--- src/rtl/uart_tx_mmio_pkg.sv ---
// rtl/uart_tx_mmio_pkg.sv - shared bus, address, FSM and status-bit constants for uart_tx_mmio
package uart_tx_mmio_pkg;

   localparam logic [1:0]  BUS_NOP        = 2'b10;
   localparam logic [31:0] UART_TXD_ADDR  = 32'h4000_0018;
   localparam logic [31:0] UART_STAT_ADDR = 32'h4000_001C;

   // 3-bit encoding leaves room for PARITY whether or not it is built in
   typedef enum logic [2:0] {
      ST_IDLE   = 3'd0,
      ST_START  = 3'd1,
      ST_DATA   = 3'd2,
      ST_PARITY = 3'd3,
      ST_STOP   = 3'd4
   } tx_state_e;

   localparam int STAT_BUSY      = 0;
   localparam int STAT_FULL      = 1;
   localparam int STAT_EMPTY     = 2;
   localparam int STAT_OVF       = 3;
   localparam int STAT_COUNT_LSB = 8;

endpackage

--- src/rtl/uart_tx_mmio_fifo.sv ---
// rtl/uart_tx_mmio_fifo.sv - uart_fifo: 8-bit synchronous FIFO, 2**AW entries, head visible on dout
module uart_fifo #(
   parameter int AW = 2
) (
   input  logic          clk,
   input  logic          reset,
   input  logic          push,
   input  logic          pop,
   input  logic [7:0]    din,
   output logic [7:0]    dout,
   output logic          full,
   output logic          empty,
   output logic [AW:0]   count
);

   localparam int DEPTH = 1 << AW;

   logic [7:0]    mem_q [DEPTH];
   logic [AW-1:0] wptr_q, wptr_d;
   logic [AW-1:0] rptr_q, rptr_d;
   logic [AW:0]   count_q, count_d;
   logic          do_push, do_pop;

   always_comb begin
      full    = (count_q == (AW+1)'(DEPTH));
      empty   = (count_q == '0);
      // full is judged on pre-edge state, so a same-cycle pop never admits a push
      do_push = push && !full;
      do_pop  = pop && !empty;
      wptr_d  = wptr_q;
      rptr_d  = rptr_q;
      count_d = count_q;
      if (do_push) begin
         wptr_d = wptr_q + 1'b1;
      end
      if (do_pop) begin
         rptr_d = rptr_q + 1'b1;
      end
      case ({do_push, do_pop})
         2'b10:   count_d = count_q + 1'b1;
         2'b01:   count_d = count_q - 1'b1;
         default: count_d = count_q;
      endcase
   end

   always_ff @(posedge clk) begin
      if (!reset) begin
         wptr_q  <= '0;
         rptr_q  <= '0;
         count_q <= '0;
      end else begin
         wptr_q  <= wptr_d;
         rptr_q  <= rptr_d;
         count_q <= count_d;
      end
   end

   always_ff @(posedge clk) begin
      if (do_push) begin
         mem_q[wptr_q] <= din;
      end
   end

   assign dout  = mem_q[rptr_q];
   assign count = count_q;

endmodule

--- src/rtl/uart_tx_mmio.sv ---
// rtl/uart_tx_mmio.sv - memory-mapped UART transmitter (TX FIFO + 8N1 serializer)
// Define UART_PARITY_EN to insert an even-parity bit between data and stop bits.
module uart_tx_mmio
   import uart_tx_mmio_pkg::*;
#(
   parameter int          CLKS_PER_BIT = 868,
   parameter int          FIFO_AW      = 2,
   parameter logic [31:0] ADDR_TXD     = UART_TXD_ADDR,
   parameter logic [31:0] ADDR_STAT    = UART_STAT_ADDR
) (
   input  logic        clk,
   input  logic        reset,
   input  logic [31:0] addr,
   input  logic [31:0] wdata,
   input  logic [1:0]  rdop,
   input  logic [1:0]  wrop,
   output logic [31:0] rdata,
   output logic        Tx_Serial
);

   localparam int CW = (CLKS_PER_BIT > 1) ? $clog2(CLKS_PER_BIT) : 1;
   localparam logic [CW-1:0] BAUD_LAST = CW'(CLKS_PER_BIT - 1);

   tx_state_e       state_q, state_d;
   logic [CW-1:0]   baud_q, baud_d;
   logic [2:0]      bit_q, bit_d;
   logic [7:0]      shift_q, shift_d;
   logic            ovf_q, ovf_d;
`ifdef UART_PARITY_EN
   logic            parity_q, parity_d;
`endif

   logic            wr_txd, wr_stat, rd_stat;
   logic            baud_done;
   logic            fifo_pop, fifo_full, fifo_empty;
   logic [7:0]      fifo_dout;
   logic [FIFO_AW:0] fifo_count;
   logic [31:0]     status;
   logic [23:0]     unused_wdata;

   assign unused_wdata = wdata[31:8];

   always_comb begin
      wr_txd  = (addr == ADDR_TXD)  && (wrop != BUS_NOP);
      wr_stat = (addr == ADDR_STAT) && (wrop != BUS_NOP);
      rd_stat = (addr == ADDR_STAT) && (rdop != BUS_NOP);
   end

   uart_fifo #(
      .AW (FIFO_AW)
   ) u_fifo (
      .clk   (clk),
      .reset (reset),
      .push  (wr_txd),
      .pop   (fifo_pop),
      .din   (wdata[7:0]),
      .dout  (fifo_dout),
      .full  (fifo_full),
      .empty (fifo_empty),
      .count (fifo_count)
   );

   // a drop on a full FIFO outranks a same-edge clear
   always_comb begin
      ovf_d = ovf_q;
      if (wr_stat) begin
         ovf_d = 1'b0;
      end
      if (wr_txd && fifo_full) begin
         ovf_d = 1'b1;
      end
   end

   always_comb begin
      state_d   = state_q;
      baud_d    = baud_q;
      bit_d     = bit_q;
      shift_d   = shift_q;
      fifo_pop  = 1'b0;
      Tx_Serial = 1'b1;
`ifdef UART_PARITY_EN
      parity_d  = parity_q;
`endif
      baud_done = (baud_q == BAUD_LAST);
      case (state_q)
         ST_IDLE: begin
            if (!fifo_empty) begin
               fifo_pop = 1'b1;
               shift_d  = fifo_dout;
`ifdef UART_PARITY_EN
               parity_d = ^fifo_dout;
`endif
               baud_d   = '0;
               bit_d    = '0;
               state_d  = ST_START;
            end
         end
         ST_START: begin
            Tx_Serial = 1'b0;
            if (baud_done) begin
               baud_d  = '0;
               bit_d   = '0;
               state_d = ST_DATA;
            end else begin
               baud_d = baud_q + 1'b1;
            end
         end
         ST_DATA: begin
            Tx_Serial = shift_q[0];
            if (baud_done) begin
               baud_d  = '0;
               shift_d = {1'b0, shift_q[7:1]};
               if (bit_q == 3'd7) begin
`ifdef UART_PARITY_EN
                  state_d = ST_PARITY;
`else
                  state_d = ST_STOP;
`endif
               end else begin
                  bit_d = bit_q + 1'b1;
               end
            end else begin
               baud_d = baud_q + 1'b1;
            end
         end
`ifdef UART_PARITY_EN
         ST_PARITY: begin
            Tx_Serial = parity_q;
            if (baud_done) begin
               baud_d  = '0;
               state_d = ST_STOP;
            end else begin
               baud_d = baud_q + 1'b1;
            end
         end
`endif
         ST_STOP: begin
            Tx_Serial = 1'b1;
            if (baud_done) begin
               baud_d  = '0;
               state_d = ST_IDLE;
            end else begin
               baud_d = baud_q + 1'b1;
            end
         end
         default: begin
            baud_d  = '0;
            state_d = ST_IDLE;
         end
      endcase
   end

   always_ff @(posedge clk) begin
      if (!reset) begin
         state_q  <= ST_IDLE;
         baud_q   <= '0;
         bit_q    <= '0;
         shift_q  <= '0;
         ovf_q    <= 1'b0;
`ifdef UART_PARITY_EN
         parity_q <= 1'b0;
`endif
      end else begin
         state_q  <= state_d;
         baud_q   <= baud_d;
         bit_q    <= bit_d;
         shift_q  <= shift_d;
         ovf_q    <= ovf_d;
`ifdef UART_PARITY_EN
         parity_q <= parity_d;
`endif
      end
   end

   always_comb begin
      status                                    = '0;
      status[STAT_BUSY]                         = (state_q != ST_IDLE);
      status[STAT_FULL]                         = fifo_full;
      status[STAT_EMPTY]                        = fifo_empty;
      status[STAT_OVF]                          = ovf_q;
      status[STAT_COUNT_LSB +: FIFO_AW+1]       = fifo_count;
      rdata = rd_stat ? status : 32'b0;
   end

endmodule

--- config.mk ---
export PLATFORM = asap7
export DESIGN_NAME = uart_tx_mmio
export DESIGN_NICKNAME = d
export VERILOG_FILES = /design/src/rtl/uart_tx_mmio_pkg.sv /design/src/rtl/uart_tx_mmio_fifo.sv /design/src/rtl/uart_tx_mmio.sv
export SDC_FILE = /design/constraint.sdc
export NUM_CORES = 1
export LEC_CHECK = 0
export ABC_AREA = 0
export BUFFER_PORTS_ARGS = -buffer_cell BUFx2_ASAP7_75t_R
export CORE_AREA = 1.2 1.2 12.2 12.4
export CORNER = TC
export DETAILED_ROUTE_END_ITERATION = 8
export DIE_AREA = 0 0 13.4 13.6
export HOLD_SLACK_MARGIN = 10.0
export PLACE_DENSITY = 0.73
export SETUP_SLACK_MARGIN = 10.0
export SYNTH_ARGS = -nofsm -noshare
export SYNTH_HDL_FRONTEND = slang
export SYNTH_HIERARCHICAL = 1
export SYNTH_MINIMUM_KEEP_SIZE = 0
export SYNTH_SLANG_ARGS = --single-unit
--- constraint.sdc ---
# times in ps, capacitances in fF
create_clock -name clk -period 449 [get_ports clk]
set_clock_uncertainty 10 [all_clocks]
set_input_delay 89.8 -clock clk [delete_from_list [all_inputs] [get_ports clk]]
set_output_delay 89.8 -clock clk [all_outputs]
set_load 0.5 [all_outputs]
==> key figures, run 1 <==
Timing
  – Final hold vios: 0
  – Setup_tns: 0 ps
  – Slew headroom: 62.86%
  – Period minus WS final: 427.6 ps
  – Slew @ Worst Pin: 118.8 ps
  – RSZ-0062 raised after global routing: no
  – WHS: 42.50 ps
  – Fmax: 2339 MHz
  – Max Slew Vio Count: 0
  – Fin crit share: 95.23%
  – Setup violators final: 0

Layout
  – Sequential Area: 19.25 um^2
  – Net count, final: 558
  – Area delta synth->final: 9.685%
  – Most frequent cells in the layout: 66 x DFFHQNx1, 56 x INVx1, 54 x BUFx2, 40 x AO21x1, 31 x AND3x1
  – Multi-input logic area: 27.18 um^2
  – Final cell count without fillers: 571
  – Util after Layout: 49.62%
  – Antenna diode instance count: 0
  – Share of cells above drive strength 1: 34.22%
  – Commonest non-fill, non-tap cell in the layout: DFFHQNx1
  – Fillers: 637

Power and ir drop
  – Leak: 0.05809 uW
  – Power, Total: 370.9 uW
  – Pwr Density: 6346 nW/um^2
  – VDD IR-drop max: 2.649 mV

Critical path
  – Maximum fanout along the worst path: 7
  – Critical path class: in2out
  – R2R cell count: 6
  – Flop-to-flop setup slack: 91 ps
  – Reg-to-Reg Start: u_fifo/count[0]$_SDFFE_PN0P_
  – Crit end category: output port
  – Critical Path AT: 328 ps
  – Nature of the critical path startpoint: input pin
  – Worst reg2reg endpoint: baud_q[8]$_SDFFE_PN0P_
  – Worst EP required: 349 ps

Clocking
  – Resize count post-CTS: 0
  – Worst-skew pair later-pin latency: 62 ps
  – # clock sinks: 66
  – Clock root buffer: BUFx4
  – CTS Buf Count: 9
  – Post-CTS setup buffer count: 0
  – Worst-path clk slew: 21 ps
  – Cts hold-fix bufs: 0
  – Maximum clock path buffer count: 2
  – CTS tree: built
  – H-tree depth: 3

Floorplanning
  – I/O pin cnt: 103
  – Die area: 182.2 um^2
  – Cell row count: 40
  – Core Area: 117.8 um^2
  – Die width: 13.40 um
  – Die height: 13.60 um
  – Initial Utilization: 45.24%

Yosys
  – Synth Instances: 443
  – Cell variety after synth: 36
  – #FFs+latches synth: 66
  – Synth Warn #: 33
  – Avg Cell Area, Syn: 0.1203 um^2
  – Compound-Gate Fraction of Synth Area: 22.08%
  – Largest family of logic cells by synthesized area: simple AND/OR/NAND/NOR gates
  – Area of the mapped netlist: 53.29 um^2
  – Adder-Cell Fraction of Synth Area: 0%
  – XOR/XNOR share of the synthesized area: 1.806%
  – Simple-gate share of the synthesized area: 27.11%
  – Sequential share of the synthesized area: 36.11%

Detailed routing
  – M4 WL: 66 um
  – 1st-iter DRT viols: 71
  – Routed len/inst: 1.657 um
  – Aggregate routed wire length: 946 um
  – Vias: 3685
  – Pre-antenna DRT Iters: 4
  – Antenna-violating nets left: 0
  – DRC violations left: 0
  – Top routing layer in use: M5
  – M2 wire length: 349 um
  – M3 wire len: 439 um
  – Vias per cell: 6.454

Place
  – Placed Cells: 557
  – Post-DP HPWL: 713.2 um
  – Routability cong.: 0.5571
  – Port Buffers: 53

Global route
  – Largest net degree at the start of global routing: 33
  – First-pass GRT wire length: 1.542 mm
  – GRT Util Overall: 6.478%
  – Grt ovf: 0
  – Vias in the first global route: 3640

Min path
  – Worst Hold End: u_fifo/mem_q[0][7]$_DFFE_PP_
  – Hold_sp: wdata[7]
  – Tightest Hold Check Type: in2reg
  – Hold Crit Depth: 2

Job
  – Max Cap Viol: 0

Status
  – Run status: complete, no violations
[worst max-delay path by stage]
stage / from / end / depth (start not counted)
2_1_floorplan: addr[0] / u_fifo/mem_q[0][6]$_DFFE_PP_ / 9
3_3_place_gp: addr[0] / rdata[3] / 7
3_5_place_dp: addr[0] / rdata[1] / 7
4_1_cts: addr[0] / rdata[1] / 7
5_1_grt: addr[0] / rdata[9] / 7
6_report: addr[0] / rdata[2] / 7
[logic make-up after synthesis]
family	count (synthesis)
compound gates	113
xor+xnor	6
buf+inv	103
flops	66
other cells	1
simple gates	154
[Yosys cell counts, drive strengths merged]
cell type / count / area [um^2]
OR4: 10 / 1.021
NOR2: 22 / 1.983
AND2: 17 / 1.545
TIELO: 1 / 0.04374
AND4: 3 / 0.3062
AND3: 31 / 2.712
BUF: 46 / 4.301
OA22: 1 / 0.1458
AO21: 49 / 4.418
XOR2: 4 / 0.6415
AOI21: 3 / 0.3499
OR5: 6 / 0.6998
OA31: 1 / 0.2187
DFFHQN: 66 / 19.25
AOI22: 1 / 0.1458
NAND2: 33 / 3.062
NOR3: 4 / 0.6415
OR3: 18 / 1.575
AOI211: 2 / 0.3499
OAI21: 5 / 0.5832
OA21: 27 / 2.756
AO32: 2 / 0.2333
OA211: 22 / 2.566
INV: 57 / 2.522
XNOR2: 2 / 0.3208
OR2: 10 / 0.9040
[per-layer routing]
| metal | vias up | GRT usage (%) |
|---|---|---|
| M1 | 1532 | - |
| M2 | 1896 | 12.90 |
| M3 | 187 | 12.56 |
| M4 | 70 | 2.460 |
| M5 | 0 | 3.955 |
| M6 | 0 | 0 |
| M7 | - | 0 |
[flip-flops by register name, summed over array words and instances (netlist names), named ones only]
name,cells
u_fifo/mem_q,32
u_fifo/rptr_q,2
shift_q,8
u_fifo/count,3
bit_q,3
baud_q,10
ovf_q,1
state_q,3
u_fifo/wptr_q,2
[cell type report]
type | instances | area share [%]
inverter | 57 | 4.315
tie | 25 | 1.871
sequential | 66 | 32.93
clock buffer | 14 | 3.342
timing repair buffer | 56 | 7.059
multi-input combinational | 273 | 46.50
tap | 80 | 3.991
[through the flow]
stage | setup WS (ps) | area [um^2]
2_1_floorplan | 67.05 | 54.34
3_3_place_gp | 27.39 | 56.50
3_5_place_dp | 21.65 | 56.50
4_1_cts | 21.65 | 58.45
6_report | 21.42 | 58.45
5_1_grt | 14.44 | 58.45
[report_power, final]
part	leakage [uW]	total, uW	internal (uW)	switching (uW)
clock	0.00261	142	82.8	59.3
combinational	0.0412	40.6	19.1	21.5
sequential	0.0143	188	184	3.92
total	0.0581	371	286	84.7
[critical path, stage by stage]
cell and delay, ps:
BUFx2 16, OR4x1 39, OR5x1 52, OR4x1 42
AOI211x1 38, AND2x2 32, BUFx2 18
Note: power is estimated with default switching activity, not from simulation.
==> inputs of run 2 (changes only) <==
- ABC_AREA: 0 -> 1
- CORE_AREA: 1.2 1.2 12.2 12.4 -> 1.2 1.2 13 13.2
- DIE_AREA: 0 0 13.4 13.6 -> 0 0 14.2 14.4
- MAX_ROUTING_LAYER: default -> M5
- PLACE_DENSITY: 0.73 -> 0.72
- SLEW_MARGIN: default -> 10
==> run 2 against run 1 <==
  * Sequential cell count is the same
  * Die area rose by 12%
  * Final area grew 15%
  * Synthesized area is 15% higher
  * Total power is 38% higher
  * Clock power increased by 15%
  * Wire length up 6.1%
  * Register-to-register slack gained 27 ps
  * Sequential power grew 10%
  * Largest cell class unchanged
  * Non-clock buffer count increased by 1
==> key figures, run 2 <==
Clocking
  – Clock root buffer: BUFx4
  – CTS Buf Count: 9 (unchanged)
  – Cts hold-fix bufs: 0 (unchanged)
  – H-tree depth: 3 (unchanged)
  – Post-CTS setup buffer count: 0 (unchanged)
  – Maximum clock path buffer count: 2 (unchanged)
  – Worst-path clk slew: 25 ps (+4 ps)
  – CTS tree: built
  – Resize count post-CTS: 0 (unchanged)
  – # clock sinks: 66 (unchanged)
  – Worst-skew pair later-pin latency: 64 ps (+2 ps)

Floorplanning
  – Cell row count: 43 (+7.5%)
  – Die height: 14.40 um (+5.9%)
  – Die width: 14.20 um (+6.0%)
  – Die area: 204.5 um^2 (+12%)
  – I/O pin cnt: 103 (unchanged)
  – Initial Utilization: 45.14% (-0.096 points)
  – Core Area: 136.0 um^2 (+15%)

Yosys
  – #FFs+latches synth: 66 (unchanged)
  – Synth cell count leaders: 75 x NOR2x1, 66 x DFFHQNx1, 60 x NAND2x1
  – Yosys top cell by area: DFFHQNx1
  – Avg Cell Area, Syn: 0.1228 um^2 (+2.1%)
  – Synth Warn #: 33 (unchanged)
  – Sequential share of the synthesized area: 31.34% (-4.8 points)
  – Synth Instances: 500 (+13%)
  – Cell variety after synth: 28 (-22%)
  – Area of the mapped netlist: 61.41 um^2 (+15%)
  – Ys async rst share: 0% (unchanged)
  – Top-count cell post-synth: NOR2x1
  – Synth top area share: 31.34% (-4.8 points)
  – Top FF cell, synth: DFFHQNx1
  – Leading post-synthesis cells by cell area: DFFHQNx1 31%, NOR2x1 11%, NAND2x1 8.5%, AO21x1 7.5%, AOI21x1 7.4%

Global route
  – GRT Util Overall: 8.173% (+1.7 points)
  – Vias in the first global route: 3928 (+7.9%)
  – Grt ovf: 0 (unchanged)
  – Largest net degree at the start of global routing: 20 (-39%)
  – First-pass GRT wire length: 1.695 mm (+9.9%)

Layout
  – Area delta synth->final: 9.781% (about the same)
  – Largest regs: u_fifo/mem_q: 32 flops, baud_q: 10 flops, shift_q: 8 flops
  – Sequential Area: 19.25 um^2 (unchanged)
  – Net count, final: 620 (+11%)
  – Multi-input logic area: 36.11 um^2 (+33%)
  – Commonest non-fill, non-tap cell in the layout: NOR2x1
  – Share of cells above drive strength 1: 24.32% (-9.9 points)
  – Max reg flops: 32 (unchanged)
  – Most frequent cells in the layout: 75 x NOR2x1, 66 x DFFHQNx1, 60 x NAND2x1, 53 x AO21x1, 53 x BUFx2
  – Antenna diode instance count: 0 (unchanged)
  – Fillers: 703 (+10%)
  – Top reg by flops: u_fifo/mem_q

Status
  – Run status: complete, no violations

Timing
  – Period minus WS final: 395.9 ps (-31.67 ps)
  – Fin crit share: 88.18% (-7.1 points)
  – Final WS setup: 53.09 ps (+31.67 ps)
  – Fmax: 2526 MHz (+8.0%)
  – Setup_tns: 0 ps (unchanged)
  – Final hold vios: 0 (unchanged)
  – Setup violators final: 0 (unchanged)
  – Slew @ Worst Pin: 166.0 ps (+47.19 ps)
  – Slew headroom: 48.11% (-15 points)
  – WHS: 40.62 ps (-1.882 ps)
  – RSZ-0062 raised after global routing: no
  – Max Slew Vio Count: 0 (unchanged)

Place
  – Port Buffers: 53 (unchanged)
  – Dpl ws: 55.23 ps (+33.59 ps)
  – Post-DP HPWL: 804.3 um (+13%)
  – Routability cong.: 0.5444 (-2.3%)

Detailed routing
  – M4 WL: 51 um (-23%)
  – 1st-iter DRT viols: 86 (+21%)
  – Routed len/inst: 1.566 um (-5.5%)
  – M2 wire length: 401 um (+15%)
  – Pre-antenna DRT Iters: 2 (-2)
  – Antenna-violating nets left: 0 (unchanged)
  – Vias: 3931 (+6.7%)
  – DRC violations left: 0 (unchanged)
  – Aggregate routed wire length: 1.004 mm (+6.1%)
  – Vias per cell: 6.133 (-5.0%)
  – M3 wire len: 482 um (+9.8%)

Power and ir drop
  – VDD IR-drop max: 2.257 mV (-15%)
  – Sw Ratio: 33.78% (+11 points)
  – Pwr Density: 7583 nW/um^2 (+19%)
  – Pint: 338.5 uW (+18%)
  – Clk pwr share: 32.0% (-6.3 points)
  – Share of total power in combinational logic: 27.5% (+17 points)
  – Sw Pwr: 172.7 uW (+100%)
  – Leak: 0.06256 uW (+7.7%)
  – Reg power frac: 40.5% (-10 points)
  – Power, Total: 511.2 uW (+38%)

Critical path
  – Critical Path Slowest Stage Cell: DFFHQNx1
  – Worst EP required: 349 ps (about the same)
  – Crit end category: output port
  – Critical Path AT: 296 ps (-32 ps)
  – Flop-to-flop setup slack: 118 ps (+27 ps)
  – Crit path largest cell delay: 90 ps (+38 ps)
  – Worst reg2reg endpoint: shift_q[7]$_SDFFE_PN0P_
  – Reg-to-Reg Start: u_fifo/count[1]$_SDFFE_PN0P_
  – Critical path class: reg2out
  – R2R cell count: 7 (+1)
  – Maximum fanout along the worst path: 19 (+12)
  – Cells along the critical path: NAND3x2, NOR2x1, AO21x1, BUFx2
  – Nature of the critical path startpoint: register

Min path
  – Hold Crit Depth: 1 (-1)
  – Hold_sp: u_fifo/mem_q[3][4]$_DFFE_PP_
  – Worst Hold End: u_fifo/mem_q[3][4]$_DFFE_PP_
  – Tightest Hold Check Type: reg2reg

Job
  – Max Cap Viol: 0 (unchanged)
==> run 2: cell types whose count changed after synthesis, moves of 12 or more <==
cell / change
OA21x2: -20
OA211x2: -22
OAI21x1: +28
AO21x1: +13
AOI21x1: +36
NOR2x1: +54
OR3x1: -12
NAND3x1: +18
AND3x1: -22
NAND2x1: +30
INVx1: -24
==> run 2: critical path: cells and delay by family (launching register included) <==
| kind | cells | cell delay (ps) |
|---|---|---|
| simple gates | 2 | 96 |
| flops | 1 | 90 |
| compound gates | 1 | 25 |
| buf+inv | 1 | 19 |
==> run 2: logic make-up (layout without fill, tap and decap cells) <==
logic type | count (synthesis) | after routing | synth area share (%)
AND/OR/NAND/NOR | 218 | 218 | 35.85
AO/OA/AOI/OAI | 134 | 134 | 22.96
flip-flops | 66 | 66 | 31.34
other | 1 | 25 | 0.07123
buffers and inverters | 81 | 112 | 9.782
==> run 2: layer usage <==
layer  track usage [%]  share of wire [%]
M2               13.69                 40
M7                   -                  0
M5               3.114                6.8
M6                   -                  0
M3               12.13                 48
M4               1.773                5.1
==> run 2: worst max-delay path by stage <==
stage	from	to	slack [ps]	cells past startpoint
floorplan	addr[6]	u_fifo/wptr_q[1]$_SDFFE_PN0P_	98	11
global placement	addr[30]	u_fifo/mem_q[3][6]$_DFFE_PP_	59	14
detailed placement	addr[30]	u_fifo/mem_q[3][3]$_DFFE_PP_	55	14
CTS	state_q[0]$_SDFFE_PN0P_	Tx_Serial	49	4
global route	state_q[0]$_SDFFE_PN0P_	Tx_Serial	37	4
finish	state_q[0]$_SDFFE_PN0P_	Tx_Serial	53	4
==> run 2: cell type report <==
cell class                 count  share of cell area (%)
clock inverter                 4                  0.6488
multi-input combinational    352                   53.57
tap                           86                   3.720
clock buffer                  12                   2.833
timing repair buffer          57                   6.250
tie                           25                   1.622
inverter                      39                   2.811
sequential                    66                   28.55
==> run 2: power groups by stage <==
stage	registers, uW	clock network, uW	logic [uW]
finish	207	164	140
global route	208	171	149
CTS	207	166	141
detailed placement	215	0	141
global placement	215	0	140
floorplan	214	0	133
==> run 2: through the flow <==
stage / instances / cell area [um^2] / util (%)
floorplan: 524 / 62.46 / -
global placement: 625 / 65.07 / 47.83
detailed placement: 625 / 65.07 / 47.83
CTS: 641 / 67.42 / 49.56
global route: 641 / 67.42 / 49.56
finish: 641 / 67.42 / 49.56
==> inputs of run 3 (changes only) <==
- RECOVER_POWER: default -> 50
==> run 3 against run 2 <==
  * Clock power is essentially flat
  * Combinational power is essentially flat
  * Sequential cell count is the same
  * Non-clock buffer count is the same
  * Critical endpoint unchanged
  * Global-route usage is the same
  * Sequential share of layout area grew 0.16 points
  * Maximum frequency shrank 0.54%
  * Critical path depth grew 1
  * Hold slack is essentially flat
==> key figures, run 3 (synthesized netlist as in run 2, its figures left out) <==
Timing
  – Setup violators final: 0 (unchanged)
  – WHS: 40.62 ps (+0.0006000 ps)
  – RSZ-0062 raised after global routing: no
  – Final WS setup: 50.95 ps (-2.139 ps)
  – Slew headroom: 47.99% (-0.13 points)
  – Setup_tns: 0 ps (unchanged)
  – Period minus WS final: 398.1 ps (+2.139 ps)
  – Max Slew Vio Count: 0 (unchanged)
  – Slew @ Worst Pin: 166.4 ps (+0.4011 ps)
  – Fin crit share: 88.65% (+0.48 points)
  – Fmax: 2512 MHz (-0.54%)
  – Final hold vios: 0 (unchanged)

Clocking
  – Cts hold-fix bufs: 0 (unchanged)
  – Resize count post-CTS: 0 (unchanged)
  – Worst-skew pair later-pin latency: 64 ps (about the same)
  – CTS tree: built
  – # clock sinks: 66 (unchanged)
  – Maximum clock path buffer count: 2 (unchanged)
  – CTS Buf Count: 9 (unchanged)
  – Clock root buffer: BUFx4
  – Worst-path clk slew: 25 ps (about the same)
  – Post-CTS setup buffer count: 0 (unchanged)
  – H-tree depth: 3 (unchanged)

Power and ir drop
  – VDD IR-drop max: 2.253 mV (-0.18%)
  – Pwr Density: 7589 nW/um^2 (about the same)
  – Power, Total: 508.9 uW (-0.46%)
  – Leak: 0.06194 uW (-1.0%)

Floorplanning
  – Die width: 14.20 um (unchanged)
  – Die height: 14.40 um (unchanged)
  – Core Area: 136.0 um^2 (unchanged)
  – Initial Utilization: 45.14% (unchanged)
  – I/O pin cnt: 103 (unchanged)
  – Cell row count: 43 (unchanged)
  – Die area: 204.5 um^2 (unchanged)

Critical path
  – Cells along the critical path: INVx1, NAND3x2, NOR2x1, AO21x1, BUFx2
  – CP delay by family, top: flip-flops
  – Critical Path Slowest Stage Cell: DFFHQNx1
  – Maximum fanout along the worst path: 19 (unchanged)
  – Crit path buffers/inverters: 2 (+1)
  – Critical Path AT: 298 ps (+2 ps)
  – Crit end category: output port
  – Crit path largest cell delay: 80 ps (-10 ps)
  – Worst EP required: 349 ps (about the same)
  – Nature of the critical path startpoint: register
  – Critical path class: reg2out

Layout
  – Top reg by flops: u_fifo/mem_q
  – Max reg flops: 32 (unchanged)
  – Largest regs: u_fifo/mem_q: 32 flops, baud_q: 10 flops, shift_q: 8 flops
  – Post-Layout Inst Area: 67.05 um^2 (-0.54%)
  – Antenna diode instance count: 0 (unchanged)
  – Most frequent cells in the layout: 76 x NOR2x1, 66 x DFFHQNx1, 62 x NAND2x1, 55 x BUFx2, 53 x AO21x1
  – Net count, final: 620 (unchanged)
  – Share of cells above drive strength 1: 23.24% (-1.1 points)
  – Commonest non-fill, non-tap cell in the layout: NOR2x1
  – Area delta synth->final: 9.188%

Detailed routing
  – Vias per cell: 6.176 (+0.71%)
  – Routed len/inst: 1.569 um (+0.20%)
  – Antenna-violating nets left: 0 (unchanged)
  – DRC violations left: 0 (unchanged)
  – Vias: 3959 (+0.71%)
  – Pre-antenna DRT Iters: 2 (unchanged)
  – M3 wire len: 484 um (+0.41%)
  – 1st-iter DRT viols: 86 (unchanged)
  – M4 WL: 53 um (+3.9%)
  – Aggregate routed wire length: 1.006 mm (+0.20%)
  – M2 wire length: 399 um (-0.50%)

Global route
  – Grt ovf: 0 (unchanged)
  – Largest net degree at the start of global routing: 20 (unchanged)
  – GRT Util Overall: 8.173% (unchanged)
  – First-pass GRT wire length: 1.695 mm (unchanged)
  – Vias in the first global route: 3928 (unchanged)

Place
  – Dpl ws: 55.23 ps (unchanged)
  – Routability cong.: 0.5444 (unchanged)
  – Instance area at placement: 65.07 um^2 (unchanged)
  – Port Buffers: 53 (unchanged)
  – Post-DP HPWL: 804.3 um (unchanged)

Status
  – Run status: complete, no violations

Min path
  – Tightest Hold Check Type: reg2reg

Job
  – Max Cap Viol: 0 (unchanged)
run 3: cell count changes in the layout (fill, tap and decap cells not counted):
cell and change:
BUFx2 +2, NOR2x1 +1, INVx2 -2, NAND2x1 +2
NAND3x1 +1, NOR2x2 -1, BUFx3 -2, NAND3x2 -1
NAND2x2 -2, INVx1 +2
run 3: layout make-up:
class,count,area (um^2)
sequential,66,19.25
clock buffer,12,1.910
fill,705,68.99
inverter,39,1.866
timing repair buffer,57,4.184
multi-input combinational,352,35.81
tie,25,1.094
clock inverter,4,0.4374
tap,86,2.508
run 3: through the flow:
stage               instances  util [%]
floorplan                 524         -
finish                    641     49.29
CTS                       641     49.56
global route              641     49.29
global placement          625     47.83
detailed placement        625     47.83
run 3: worst paths after layout:
| path | start | slack [ps] | depth (start not counted) | endpoint |
|---|---|---|---|---|
| hold / removal | u_fifo/mem_q[3][4]$_DFFE_PP_ | 41 | 1 | u_fifo/mem_q[3][4]$_DFFE_PP_ |
| setup reg to reg | u_fifo/count[1]$_SDFFE_PN0P_ | 99 | 7 | shift_q[7]$_SDFFE_PN0P_ |
| hold reg to reg | u_fifo/mem_q[3][4]$_DFFE_PP_ | 41 | 1 | u_fifo/mem_q[3][4]$_DFFE_PP_ |
| setup / recovery | state_q[1]$_SDFFE_PN0P_ | 51 | 5 | Tx_Serial |
run 3: power breakdown:
part | switching, uW | leakage [uW] | internal, uW | total (uW)
Sequential | 11.4 | 0.0142 | 195 | 207
Clock | 73.6 | 0.00321 | 90.1 | 164
Combinational | 86.5 | 0.0445 | 51.7 | 138
run 3: metal layers:
metal  part of all wire (%)  global-route usage [%]  vias to the layer above
M6                        0                       -                        0
M4                      5.3                   1.773                       70
M7                        0                       -                        -
M1                        -                       -                     1671
M5                      6.8                   3.114                        0
M2                       40                   13.69                     2077
M3                       48                   12.13                      141
run 3: worst register-to-register path, stage by stage, from the launching register on:
cell      delay (ps)
DFFHQNx1          71
NAND2x1           41
NOR2x1            40
INVx1             32
NOR2x1            35
NOR2x2            49
AND3x1            39
OA21x2            22
